==> src/rtl/fetch_pc_gen.sv <==
// Fetch PC sequencer: owns the fetch PC, uses an external adder for PC+STEP, issues one
// outstanding instruction-memory request at a time and buffers the result in a decode slot.
module fetch_pc_gen #(
  parameter logic [31:0] RESET_PC = 32'h8000_0000,
  parameter logic [31:0] STEP     = 32'd4
) (
  input  logic        clk,
  input  logic        rst_n,

  output logic [31:0] add_data1,
  output logic [31:0] add_data2,
  input  logic [31:0] add_result,

  input  logic        redirect_valid,
  input  logic [31:0] redirect_pc,
  input  logic        stall,

  output logic        if_req_valid,
  output logic [31:0] if_req_addr,
  input  logic        if_req_ready,
  input  logic        if_resp_valid,
  input  logic [31:0] if_resp_inst,

  output logic        id_valid,
  output logic [31:0] id_pc,
  output logic [31:0] id_inst,
  input  logic        id_ready
);

  typedef enum logic [1:0] {StBoot, StReq, StWait, StDrop} state_e;

  state_e      state_q, state_d;
  logic [31:0] pc_q, pc_d;
  logic [31:0] req_pc_q, req_pc_d;
  logic        id_valid_q, id_valid_d;
  logic [31:0] id_pc_q, id_pc_d;
  logic [31:0] id_inst_q, id_inst_d;

  logic slot_free;
  logic req_fire;

  // A new request may only go out when the slot will have room for its response.
  assign slot_free    = !id_valid_q || id_ready;
  assign if_req_valid = (state_q == StReq) && !redirect_valid && !stall && slot_free;
  assign req_fire     = if_req_valid && if_req_ready;

  assign add_data1   = pc_q;
  assign add_data2   = STEP;
  assign if_req_addr = pc_q;

  assign id_valid = id_valid_q;
  assign id_pc    = id_pc_q;
  assign id_inst  = id_inst_q;

  always_comb begin
    state_d    = state_q;
    pc_d       = pc_q;
    req_pc_d   = req_pc_q;
    id_valid_d = id_valid_q;
    id_pc_d    = id_pc_q;
    id_inst_d  = id_inst_q;

    if (id_valid_q && id_ready) begin
      id_valid_d = 1'b0;
    end

    if (redirect_valid) begin
      pc_d       = redirect_pc & 32'hFFFF_FFFC;
      id_valid_d = 1'b0;
      // An in-flight response must still be drained before a new request can go out.
      unique case (state_q)
        StWait, StDrop: state_d = if_resp_valid ? StReq : StDrop;
        default:        state_d = StReq;
      endcase
    end else begin
      unique case (state_q)
        StBoot: begin
          state_d = StReq;
        end
        StReq: begin
          if (req_fire) begin
            req_pc_d = pc_q;
            pc_d     = add_result;
            state_d  = StWait;
          end
        end
        StWait: begin
          if (if_resp_valid) begin
            id_valid_d = 1'b1;
            id_pc_d    = req_pc_q;
            id_inst_d  = if_resp_inst;
            state_d    = StReq;
          end
        end
        StDrop: begin
          if (if_resp_valid) begin
            state_d = StReq;
          end
        end
        default: begin
          state_d = StBoot;
        end
      endcase
    end
  end

  always_ff @(posedge clk) begin
    if (!rst_n) begin
      state_q    <= StBoot;
      pc_q       <= RESET_PC;
      req_pc_q   <= 32'h0;
      id_valid_q <= 1'b0;
      id_pc_q    <= 32'h0;
      id_inst_q  <= 32'h0;
    end else begin
      state_q    <= state_d;
      pc_q       <= pc_d;
      req_pc_q   <= req_pc_d;
      id_valid_q <= id_valid_d;
      id_pc_q    <= id_pc_d;
      id_inst_q  <= id_inst_d;
    end
  end

endmodule

==> config.mk <==
export PLATFORM = ihp-sg13g2
export DESIGN_NAME = fetch_pc_gen
export DESIGN_NICKNAME = d
export VERILOG_FILES = /design/src/rtl/fetch_pc_gen.sv
export SDC_FILE = /design/constraint.sdc
export NUM_CORES = 1
export LEC_CHECK = 0
export CORE_UTILIZATION = 40
export CTS_CLUSTER_DIAMETER = 60
export DETAILED_ROUTE_END_ITERATION = 8
export DONT_BUFFER_PORTS = 1
export GPL_TIMING_DRIVEN = 0
export PLACE_DENSITY = 0.57
export SLEW_MARGIN = 20
export SYNTH_ARGS = -nofsm -noshare
export SYNTH_HDL_FRONTEND = slang
export SYNTH_SLANG_ARGS = --single-unit
==> constraint.sdc <==
create_clock -name clk -period 1.5 [get_ports clk]
set_clock_uncertainty 0.15 [all_clocks]
set_input_delay 0 -clock clk [delete_from_list [all_inputs] [get_ports clk]]
set_output_delay 0 -clock clk [all_outputs]
set_load 0.05 [all_outputs]
==> ihp-sg13g2_excerpts/config.mk <==
# From ihp-sg13g2/config.mk (excerpt)
# The design's config.mk overrides what is set with ?=.
export DONT_USE_CELLS += \
sg13g2_lgcp_1 \
sg13g2_sighold \
sg13g2_slgcp_1 \
sg13g2_dfrbp_2
export IO_PLACER_V ?= Metal2
export IO_PLACER_H ?= Metal3
export MIN_ROUTING_LAYER    ?= Metal2
export MAX_ROUTING_LAYER    ?= Metal5
==> ihp-sg13g2_excerpts/tech.lef <==
# From ihp-sg13g2/lef/sg13g2_tech.lef (excerpt)
LAYER Metal2
  TYPE ROUTING ;
  DIRECTION VERTICAL ;
  PITCH 0.48 ;
  WIDTH 0.20 ;
END Metal2
LAYER Metal3
  TYPE ROUTING ;
  DIRECTION HORIZONTAL ;
  PITCH 0.42 ;
  WIDTH 0.20 ;
END Metal3
LAYER Metal4
  TYPE ROUTING ;
  DIRECTION VERTICAL ;
  PITCH 0.48 ;
  WIDTH 0.20 ;
END Metal4
LAYER Metal5
  TYPE ROUTING ;
  DIRECTION HORIZONTAL ;
  PITCH 0.42 ;
  WIDTH 0.20 ;
END Metal5
# From ihp-sg13g2/lef/sg13g2_stdcell.lef (excerpt)
SITE CoreSite
  CLASS CORE ;
  SIZE 0.48 BY 3.78 ;
END CoreSite
==> ihp-sg13g2_excerpts/setRC.tcl <==
# From ihp-sg13g2/setRC.tcl (excerpt)
# Resistance in kohm and capacitance in pF, per um of wire. Final timing uses extracted values instead.
set_layer_rc -layer Metal2 -resistance 2.53519E-03 -capacitance 1.69121E-04
set_layer_rc -layer Metal3 -resistance 1.54329E-03 -capacitance 1.82832E-04
set_layer_rc -layer Metal4 -resistance 6.31424E-04 -capacitance 1.66454E-04
set_layer_rc -layer Metal5 -resistance 6.84051E-04 -capacitance 8.57431E-05
set_wire_rc -signal -resistance 2.07259E-03 -capacitance 1.73072E-04
set_wire_rc -clock -resistance 2.48603E-03 -capacitance 1.44812E-04
==> ihp-sg13g2_excerpts/cells.lib <==
/* Parts of the Liberty data used for synthesis and timing (excerpt, values as in the source).
   Cells: for some kinds of gate, the type with the most total area after synthesis of run 1. It
   also covers part of the worst setup path after layout of run 1. Delay tables are given for some
   arcs of that path. Of an arc's conditions, only those that set its delay on the path are kept.
   Everything else is left out. */
/* ihp-sg13g2/lib/sg13g2_stdcell_typ_1p20V_25C.lib */
library (sg13g2_stdcell_typ_1p20V_25C) {
  delay_model : table_lookup;
  capacitive_load_unit (1,pf);
  leakage_power_unit : "1pW";
  time_unit : "1ns";
  voltage_unit : "1V";
  input_threshold_pct_fall : 50;
  input_threshold_pct_rise : 50;
  nom_temperature : 25;
  nom_voltage : 1.2;
  output_threshold_pct_fall : 50;
  output_threshold_pct_rise : 50;
  slew_lower_threshold_pct_fall : 20;
  slew_lower_threshold_pct_rise : 20;
  slew_upper_threshold_pct_fall : 80;
  slew_upper_threshold_pct_rise : 80;
  operating_conditions (sg13g2_stdcell_typ_1p20V_25C) {
    process : 1;
    temperature : 25;
    voltage : 1.2;
  }
  lu_table_template (TIMING_DELAY_7x7ds1) {
    variable_1 : input_net_transition;
    variable_2 : total_output_net_capacitance;
  }
  cell (sg13g2_a21oi_1) {
    area : 9.072;
    cell_leakage_power : 114.477;
    pin (Y) {
      direction : "output";
      function : "!((A1*A2)+B1)";
    }
    pin (A1) {
      direction : "input";
      capacitance : 0.00301392;
    }
    pin (A2) {
      direction : "input";
      capacitance : 0.00304949;
    }
    pin (B1) {
      direction : "input";
      capacitance : 0.00287829;
    }
  }
  cell (sg13g2_a22oi_1) {
    area : 10.8486;
    pin (Y) {
      direction : "output";
      function : "!((A1*A2)+(B1*B2))";
      timing () {
        related_pin : "B1";
        timing_sense : negative_unate;
        timing_type : combinational;
        when : "(A1 * !A2)";
        cell_fall (TIMING_DELAY_7x7ds1) {
          index_1 ("0.0186, 0.0966, 0.174, 0.3294, 0.6408, 1.263, 2.5074");
          index_2 ("0.001, 0.0234, 0.039, 0.0648, 0.108, 0.18, 0.3");
          values ( \
            "0.0392895, 0.132523, 0.196442, 0.30198, 0.478713, 0.772767, 1.26256", \
            "0.0650739, 0.169775, 0.234439, 0.340291, 0.517098, 0.811561, 1.30114", \
            "0.0807496, 0.201356, 0.269038, 0.376183, 0.553323, 0.847641, 1.33809", \
            "0.101953, 0.253105, 0.329126, 0.443632, 0.624518, 0.919581, 1.40981", \
            "0.129183, 0.333669, 0.427206, 0.559187, 0.756708, 1.06264, 1.55541", \
            "0.164868, 0.452975, 0.575339, 0.742205, 0.976654, 1.3183, 1.8381", \
            "0.213162, 0.613124, 0.787726, 1.0131, 1.31454, 1.73101, 2.32556" \
          );
        }
      }
    }
    pin (A1) {
      direction : "input";
      capacitance : 0.00310361;
    }
    pin (A2) {
      direction : "input";
      capacitance : 0.00309569;
    }
    pin (B1) {
      direction : "input";
      capacitance : 0.00303787;
    }
    pin (B2) {
      direction : "input";
      capacitance : 0.00301539;
    }
  }
  cell (sg13g2_buf_1) {
    area : 7.2576;
    cell_leakage_power : 110.317;
    pin (X) {
      direction : "output";
      function : "A";
    }
    pin (A) {
      direction : "input";
      capacitance : 0.00226339;
    }
  }
  cell (sg13g2_dfrbpq_1) {
    area : 48.9888;
    cell_leakage_power : 510.516;
    pin (Q) {
      direction : "output";
      function : "IQ";
    }
    pin (CLK) {
      direction : "input";
      capacitance : 0.00276968;
    }
    pin (D) {
      direction : "input";
      capacitance : 0.00141962;
    }
    pin (RESET_B) {
      direction : "input";
      capacitance : 0.00508666;
    }
    ff (IQ,IQN) {
      clear : "RESET_B'";
      clocked_on : "CLK";
      next_state : "D";
    }
  }
  cell (sg13g2_dlygate4sd3_1) {
    area : 16.3296;
    pin (X) {
      direction : "output";
      function : "A";
      timing () {
        related_pin : "A";
        timing_sense : positive_unate;
        timing_type : combinational;
        cell_fall (TIMING_DELAY_7x7ds1) {
          index_1 ("0.0186, 0.0966, 0.174, 0.3294, 0.6408, 1.263, 2.5074");
          index_2 ("0.001, 0.0234, 0.039, 0.0648, 0.108, 0.18, 0.3");
          values ( \
            "0.35893, 0.437052, 0.476526, 0.536837, 0.634141, 0.794506, 1.061", \
            "0.402075, 0.480173, 0.51913, 0.579847, 0.677245, 0.837373, 1.10383", \
            "0.438218, 0.516379, 0.555918, 0.616099, 0.71346, 0.873871, 1.14025", \
            "0.499116, 0.577275, 0.61644, 0.677031, 0.774362, 0.93469, 1.20117", \
            "0.593103, 0.671387, 0.710501, 0.770994, 0.868489, 1.02876, 1.29527", \
            "0.727564, 0.805561, 0.84478, 0.905353, 1.00285, 1.16316, 1.42966", \
            "0.90967, 0.988401, 1.02775, 1.08858, 1.18601, 1.34632, 1.61288" \
          );
        }
      }
    }
    pin (A) {
      direction : "input";
      capacitance : 0.00150175;
    }
  }
  cell (sg13g2_nand2_1) {
    area : 7.2576;
    cell_leakage_power : 81.2456;
    pin (Y) {
      direction : "output";
      function : "!(A*B)";
    }
    pin (A) {
      direction : "input";
      capacitance : 0.00288593;
    }
    pin (B) {
      direction : "input";
      capacitance : 0.00297812;
    }
  }
  cell (sg13g2_o21ai_1) {
    area : 9.072;
    cell_leakage_power : 126.64;
    pin (Y) {
      direction : "output";
      function : "!((A1+A2)*B1)";
    }
    pin (A1) {
      direction : "input";
      capacitance : 0.00337155;
    }
    pin (A2) {
      direction : "input";
      capacitance : 0.0033406;
    }
    pin (B1) {
      direction : "input";
      capacitance : 0.00320963;
    }
  }
}
Cells and area after synthesis of run 1, for the excerpt's cell types

Cells by type:

| library cell                  | number | area of all instances (µm²) |
|---|---|---|
| dfrbpq_1                      | 131    | 6417.5 |
| nand2_1                       | 122    | 885.4 |
| a21oi_1                       | 97     | 880.0 |
| buf_1                         | 85     | 616.9 |
| o21ai_1                       | 64     | 580.6 |
| a22oi_1                       | 29     | 314.6 |
| types not in the excerpt (19) | 127    | 2021.2 |
| all cells                     | 655    | 11716.3 |

Slew, load and delay along the final worst setup path of run 1

Loads are pin plus wire capacitance. Wire resistance can move a delay away from a plain table lookup.

Path type: register to register
Launch clock arrival: 0.3658 ns

Arcs:

| library cell  | timing arc | edge in and out | input wire delay (ns) | slew at the input (ns) | load (pF) | arc delay (ns) |
|---|---|---|---|---|---|---|
| dfrbpq_1      | CLK->Q     | rise->rise      | 0.0000                | 0.0236                 | 0.0103    | 0.1857 |
| nor2b_2       | B_N->Y     | rise->rise      | 0.0001                | 0.0510                 | 0.0123    | 0.1278 |
| and4_2        | D->X       | rise->rise      | 0.0001                | 0.0722                 | 0.0192    | 0.2270 |
| buf_16        | A->X       | rise->rise      | 0.0002                | 0.0717                 | 0.0299    | 0.0873 |
| a22oi_1       | B1->Y      | rise->fall      | 0.0005                | 0.0237                 | 0.0043    | 0.0546 |
| dlygate4sd3_1 | A->X       | fall->fall      | 0.0000                | 0.0548                 | 0.0038    | 0.3887 |
| a21oi_1       | A1->Y      | fall->rise      | 0.0000                | 0.0391                 | 0.0058    | 0.0821 |

Arrival: 1.5200 ns
Data required time: 1.5813 ns
Path slack: 0.0612 ns

==> results of run 1 <==
## metrics by stage
| step | instance area, µm² | power, mW | hold WS [ns] | instances |
|---|---|---|---|---|
| 2_1_floorplan | 12900 | 5.36 | -0.0545 | 816 |
| 3_3_place_gp | 12900 | 5.44 | -0.0481 | 816 |
| 3_5_place_dp | 13300 | 5.47 | -0.0461 | 869 |
| 4_1_cts | 17300 | 10.2 | 0.000589 | 1069 |
| 5_1_grt | 17400 | 10.4 | 0.00253 | 1074 |
| 6_report | 17400 | 10.1 | 0.0172 | 1074 |
## how the worst max path moves through the flow
stage / slack (ns) / endpoint / cells past startpoint
2_1_floorplan: 0.33 / add_data1[20]$_SDFFE_PN0P_ / 7
3_3_place_gp: 0.19 / add_data1[21]$_SDFFE_PN0P_ / 7
6_report: 0.06 / add_data1[3]$_SDFFE_PN0P_ / 6
5_1_grt: 0.006 / req_pc_q[10]$_SDFFE_PN0P_ / 8
3_5_place_dp: -0.59 / req_pc_q[3]$_SDFFE_PN0P_ / 8
4_1_cts: 0.004 / req_pc_q[10]$_SDFFE_PN0P_ / 8
## routing by layer
layer / wire (µm) / track usage
Metal2: 17500 / 0.255
Metal3: 14600 / 0.161
Metal4: 1060 / 0.00365
Metal5: 0 / 0
## worst max-delay path: cells and delay by family, from the launching register on
kind / cells / cell delay (ns)
buffers and inverters: 2 / 0.48
flip-flops: 1 / 0.19
AO/OA/AOI/OAI: 2 / 0.13
AND/OR/NAND/NOR: 2 / 0.36
## placed cells by master (no fill, tap or decap), types with 2 or more instances in the layout
cell type / instances
dlygate4sd3_1: 150
tiehi: 132
dfrbpq_1: 129
nand2_1: 122
buf_1: 121
a21oi_1: 96
o21ai_1: 64
buf_8: 47
a21oi_2: 33
nand3b_1: 31
tielo: 31
a22oi_1: 29
buf_16: 24
buf_4: 19
buf_2: 16
nand2_2: 11
inv_1: 4
nand2b_1: 3
nor2_2: 2
a221oi_1: 2
dfrbpq_2: 2
## Yosys cell counts
cell      instances
nor2_2            2
nand3b_1         31
buf_8            12
tielo             1
nand2b_2          1
and3_1            1
nand2_2          11
inv_1             1
and4_2            1
nand2_1         122
buf_2             4
dfrbpq_1        131
tiehi             1
buf_4            13
buf_16            8
buf_1            85
a21oi_1          97
a221oi_1          2
a22oi_1          29
o21ai_1          64
nand4_1           1
nor2_1            1
a21oi_2          32
nand2b_1          3
nor2b_2           1
## flip-flops by register name, summed over array words and instances (netlist names)
register and count:
add_data1 32, id_inst 32, id_pc 32, req_pc_q 32, state_q 2, id_valid 1
## cell type report
class / instances / area [µm²] / area share
inverter: 1 / 5.44 / 0.000313
sequential: 131 / 6420 / 0.370
multi-input combinational: 399 / 3800 / 0.219
tie: 163 / 1180 / 0.0681
clock inverter: 3 / 16.3 / 0.000940
timing repair buffer: 206 / 2950 / 0.170
buffer: 122 / 1490 / 0.0857
clock buffer: 49 / 1500 / 0.0866
## timing repair
action,in CTS,in global routing
pin swaps,0,1
hold buffers,148,2
endpoints found under the setup margin,97,73
hold endpoints to repair,76,2
resized for setup,14,19
## kinds of logic after synthesis
logic type,share of synthesized area
and+or+nand+nor,0.130
AOI/OAI and AO/OA,0.194
other,0.00124
buffers and inverters,0.127
DFF,0.548
## power by group
group          internal, mW  switching (mW)
clock                  3.16            1.28
sequential             4.80           0.128
combinational         0.349           0.419
==> results.txt, run 1 <==
CTS Buf Count = 49
Setup bufs post-CTS = 0
Post-DP HPWL = 23.6 mm
Initial Util = 0.412
Drt initial violations = 339
Max_slew headroom = 0.868
CP Data Arrival Time = 1.52 ns
Setup ws final = 0.0612 ns
Hold Path Class = input pin to flip-flop
Sequential area share after synthesis = 0.548
# Max-Cap Violations = 0
TritonCTS clock tree = built
Longest Clk Path Bufs = 3
Synth cell types = 25
Synth area leaders = dfrbpq_1 (55%), nand2_1 (7.6%), a21oi_1 (7.5%)
Core ar. = 28400 µm²
Critical Path RT = 1.58 ns
Start point of the critical path = state_q[0]$_SDFFE_PN0P_
Avg WL per Cell = 30.8 µm
Hold Fails Final Rpt = 0
First-pass GRT wire length = 48.2 mm
Final Wtd Congestion = 0.614
Port Buffers = 0
Area leader, netlist = dfrbpq_1
Max Clk Rate = 695 MHz
I/O Pins = 265
Post-synth top area share = 0.548
Vias per inst = 5.50
Die Ht = 206 µm
Antenna diodes = 0
Clk sinks = 131
Yosys Warn Count = 1
Grt ovf = 0
Crit. End Element = flip-flop
Critical path, cell by cell = nor2b_2, and4_2, buf_16, a22oi_1, dlygate4sd3_1, a21oi_1
Synth Cell Area = 11700 µm²
Vias in the first global route = 6248
Sum Neg Setup Slack = 0 ns
Run status = finished, violations left
1st-pass router iterations = 4
Number of well taps = 0
Min cycle time layout = 1.44 ns
Largest net degree at the start of global routing = 17
P_leak = 860 nW
Pwr dens = 584 nW/µm²
Pre-CTS WS = -0.588 ns
Filler cells = 1341
Share of layout cells above drive strength 1 = 0.146
Die Span X = 206 µm
Cells after Synth = 655
CP max stage delay = 0.39 ns
Flop2flop setup slack = 0.06 ns
Unrepaired setup endpoints after global routing = no
DRC = 0
Max Slew Vio Count = 0
Htree depth = 5
Syn avg cell area = 17.9 µm²
Final Util = 0.611
Clk slew on worst S/H paths = 0.02 ns
Routed wire length = 33.1 mm
Slew of the pin with the lowest slew margin = 0.330 ns
Max-fanout violation count = 1
Failing checks = fanout limit
Routed via count = 5912
Hold Path End = add_data1[20]$_SDFFE_PN0P_
Initial antenna violation count = 0
Max stage delay cell, worst path = dlygate4sd3_1
Type of the worst setup path = flip-flop to flip-flop
RR Endpoint = add_data1[3]$_SDFFE_PN0P_
Crit Path Max Fanout = 3
#FFs+latches synth = 131
Die area = 42500 µm²
Worst-Skew Late Latency = 0.37 ns
Num rows = 44
Final Net Count = 1176
Worst R2R Start = state_q[0]$_SDFFE_PN0P_
Fin crit share = 0.959
Synth-to-Final Area Change = 48.2%
Worst r2r path cells = 6
Clock root buffer = buf_8
Total track usage = 0.102
Antenna-violating nets left = 0
Max VDD drop = 10.5 mV
Startpoint types = flip-flop
Min-Delay Path Depth = 3
Worst hold start = add_result[20]
Final setup violation count = 0
(Power assumes the default switching activity.)
==> inputs of run 2 (changes only) <==
CORE_MARGIN = 20   (was unset)
==> run 2 against run 1 <==
The flow still finishes with violations (fanout limit). Clock-buffer cell count did not move. Setup slack gained 0.019 ns. Non-clock buffer count shrank 2. Utilization shrank 0.14 points.
==> results.txt, run 2 (same netlist as run 1, synthesis figures left out) <==
Core ar. = 28400 µm²
Max_slew headroom = 0.875
Run status = finished, violations left
Longest Clk Path Bufs = 3
Clock root buffer = buf_8
Worst-Skew Late Latency = 0.37 ns
Max VDD drop = 10.1 mV
Drt initial violations = 317
Wire length on Metal4 = 719 µm
Flop2flop setup slack = 0.08 ns
Hold Path Class = input pin to flip-flop
Post-DP HPWL = 24.4 mm
Clk slew on worst S/H paths = 0.02 ns
Commonest non-fill, non-tap cell in the layout = dlygate4sd3_1
Metal4 Resource Use GR = 0.00129
Fin crit share = 0.947
1st-pass router iterations = 4
Htree depth = 5
Crit Path Max Fanout = 4
Hold Fails Final Rpt = 0
Setup ws final = 0.0799 ns
Final Net Count = 1174
First-pass GRT wire length = 48.6 mm
Routed via count = 5979
Sum Neg Setup Slack = 0 ns
CTS Buf Count = 49
Max Slew Vio Count = 0
Int Power = 8.31 mW
Share of layout cells above drive strength 1 = 0.144
Initial Util = 0.412
Sw power = 1.86 mW
Antenna diodes = 0
CP Data Arrival Time = 1.51 ns
GRT Max-Usage Layer = Metal2
Area of the multi-input gates = 3790 µm²
Metal3 usage in global routing = 0.151
DRC = 0
Crit. End Element = flip-flop
Initial antenna violation count = 0
Number of well taps = 0
Slew of the pin with the lowest slew margin = 0.312 ns
Final setup violation count = 0
Die Ht = 211 µm
Grt ovf = 0
Wl on Metal2 = 18.4 mm
TritonCTS clock tree = built
Port Buffers = 0
Hold slack = 0.0186 ns
Startpoint types = flip-flop
Filler cells = 1356
Vias in the first global route = 6063
Global Route Metal2 Usage = 0.255
Max-fanout violation count = 1
Vias per inst = 5.58
Total track usage = 0.0990
Die Span X = 211 µm
Avg WL per Cell = 31.7 µm
Clock power frac = 0.440
Final Wtd Congestion = 0.625
Failing checks = fanout limit
I/O Pins = 265
Num rows = 44
Seq. cell area = 6420 µm²
Clk sinks = 131
Max Clk Rate = 704 MHz
# Max-Cap Violations = 0
Unrepaired setup endpoints after global routing = no
Pre-CTS WS = -0.610 ns
Sw Share = 0.183
Die area = 44600 µm²
Sequential power share = 0.485
Logic pwr share = 0.075
Most frequent cells in the layout = dlygate4sd3_1 (147), tiehi (132), dfrbpq_1 (129)
Critical Path RT = 1.59 ns
Min cycle time layout = 1.42 ns
Antenna-violating nets left = 0
Pwr dens = 587 nW/µm²
P_leak = 860 nW
Synth-to-Final Area Change = 47.9%
Metal3 WL post-DR = 14.8 mm
Largest net degree at the start of global routing = 17
Final Util = 0.610
Routed wire length = 34.0 mm
Type of the worst setup path = flip-flop to flip-flop
[run 2: cell types whose count changed in the layout (fill, tap and decap cells not counted), sizes merged]
cell,previous run,this run
dlygate4sd3,150,147
buf,227,228
[run 2: final timing paths]
| check | from | to | depth (start not counted) |
|---|---|---|---|
| min reg2reg | req_pc_q[21]$_SDFFE_PN0P_ | id_pc[21]$_SDFFE_PN0P_ | 2 |
| max reg2reg | id_valid$_SDFF_PP0_ | add_data1[2]$_SDFFE_PN0P_ | 6 |
| min | id_ready | req_pc_q[29]$_SDFFE_PN0P_ | 6 |
| max | id_valid$_SDFF_PP0_ | add_data1[2]$_SDFFE_PN0P_ | 6 |
[run 2: per-stage QoR]
step,area [µm²],total power [mW],instances
6_report,17300,10.2,1072
5_1_grt,17300,10.4,1072
2_1_floorplan,12900,5.36,816
3_3_place_gp,12900,5.44,816
4_1_cts,17300,10.2,1069
3_5_place_dp,13300,5.47,869
[run 2: power groups by stage]
stage          Sequential [mW]  Clock (mW)  Combinational [mW]
3_5_place_dp              4.97           0               0.501
5_1_grt                   4.94        4.68               0.814
6_report                  4.93        4.47               0.767
4_1_cts                   4.93        4.49               0.732
2_1_floorplan             4.95           0               0.410
3_3_place_gp              4.97           0               0.470
[run 2: area by class of cell]
cell class	instances	area share
Timing Repair Buffer	204	0.168
Multi-Input combinational cell	399	0.219
Clock inverter	3	0.000942
Sequential cell	131	0.371
Clock buffer	49	0.0868
Inverter	1	0.000314
Buffer	122	0.0859
Tie cell	163	0.0683
[run 2: timing repair]
item                                   in CTS  in global routing
hold buffers                              147                  1
setup buffers                               1                  0
setup endpoints to repair                  98                 53
pin swaps                                   0                  3
endpoints found under the hold margin      76                  1
resized for setup                          17                 15
[run 2: worst max-delay path, stage by stage (launching register included)]
cell	delay, ns
dfrbpq_2	0.25
nand2b_2	0.07
and4_2	0.21
buf_16	0.09
a22oi_1	0.05
dlygate4sd3_1	0.40
a21oi_1	0.07
[run 2: metal layers]
layer	up-vias	share of wire
Metal1	2970	-
Metal2	2849	0.54
Metal3	158	0.44
Metal4	2	0.021
Metal5	-	0.00021
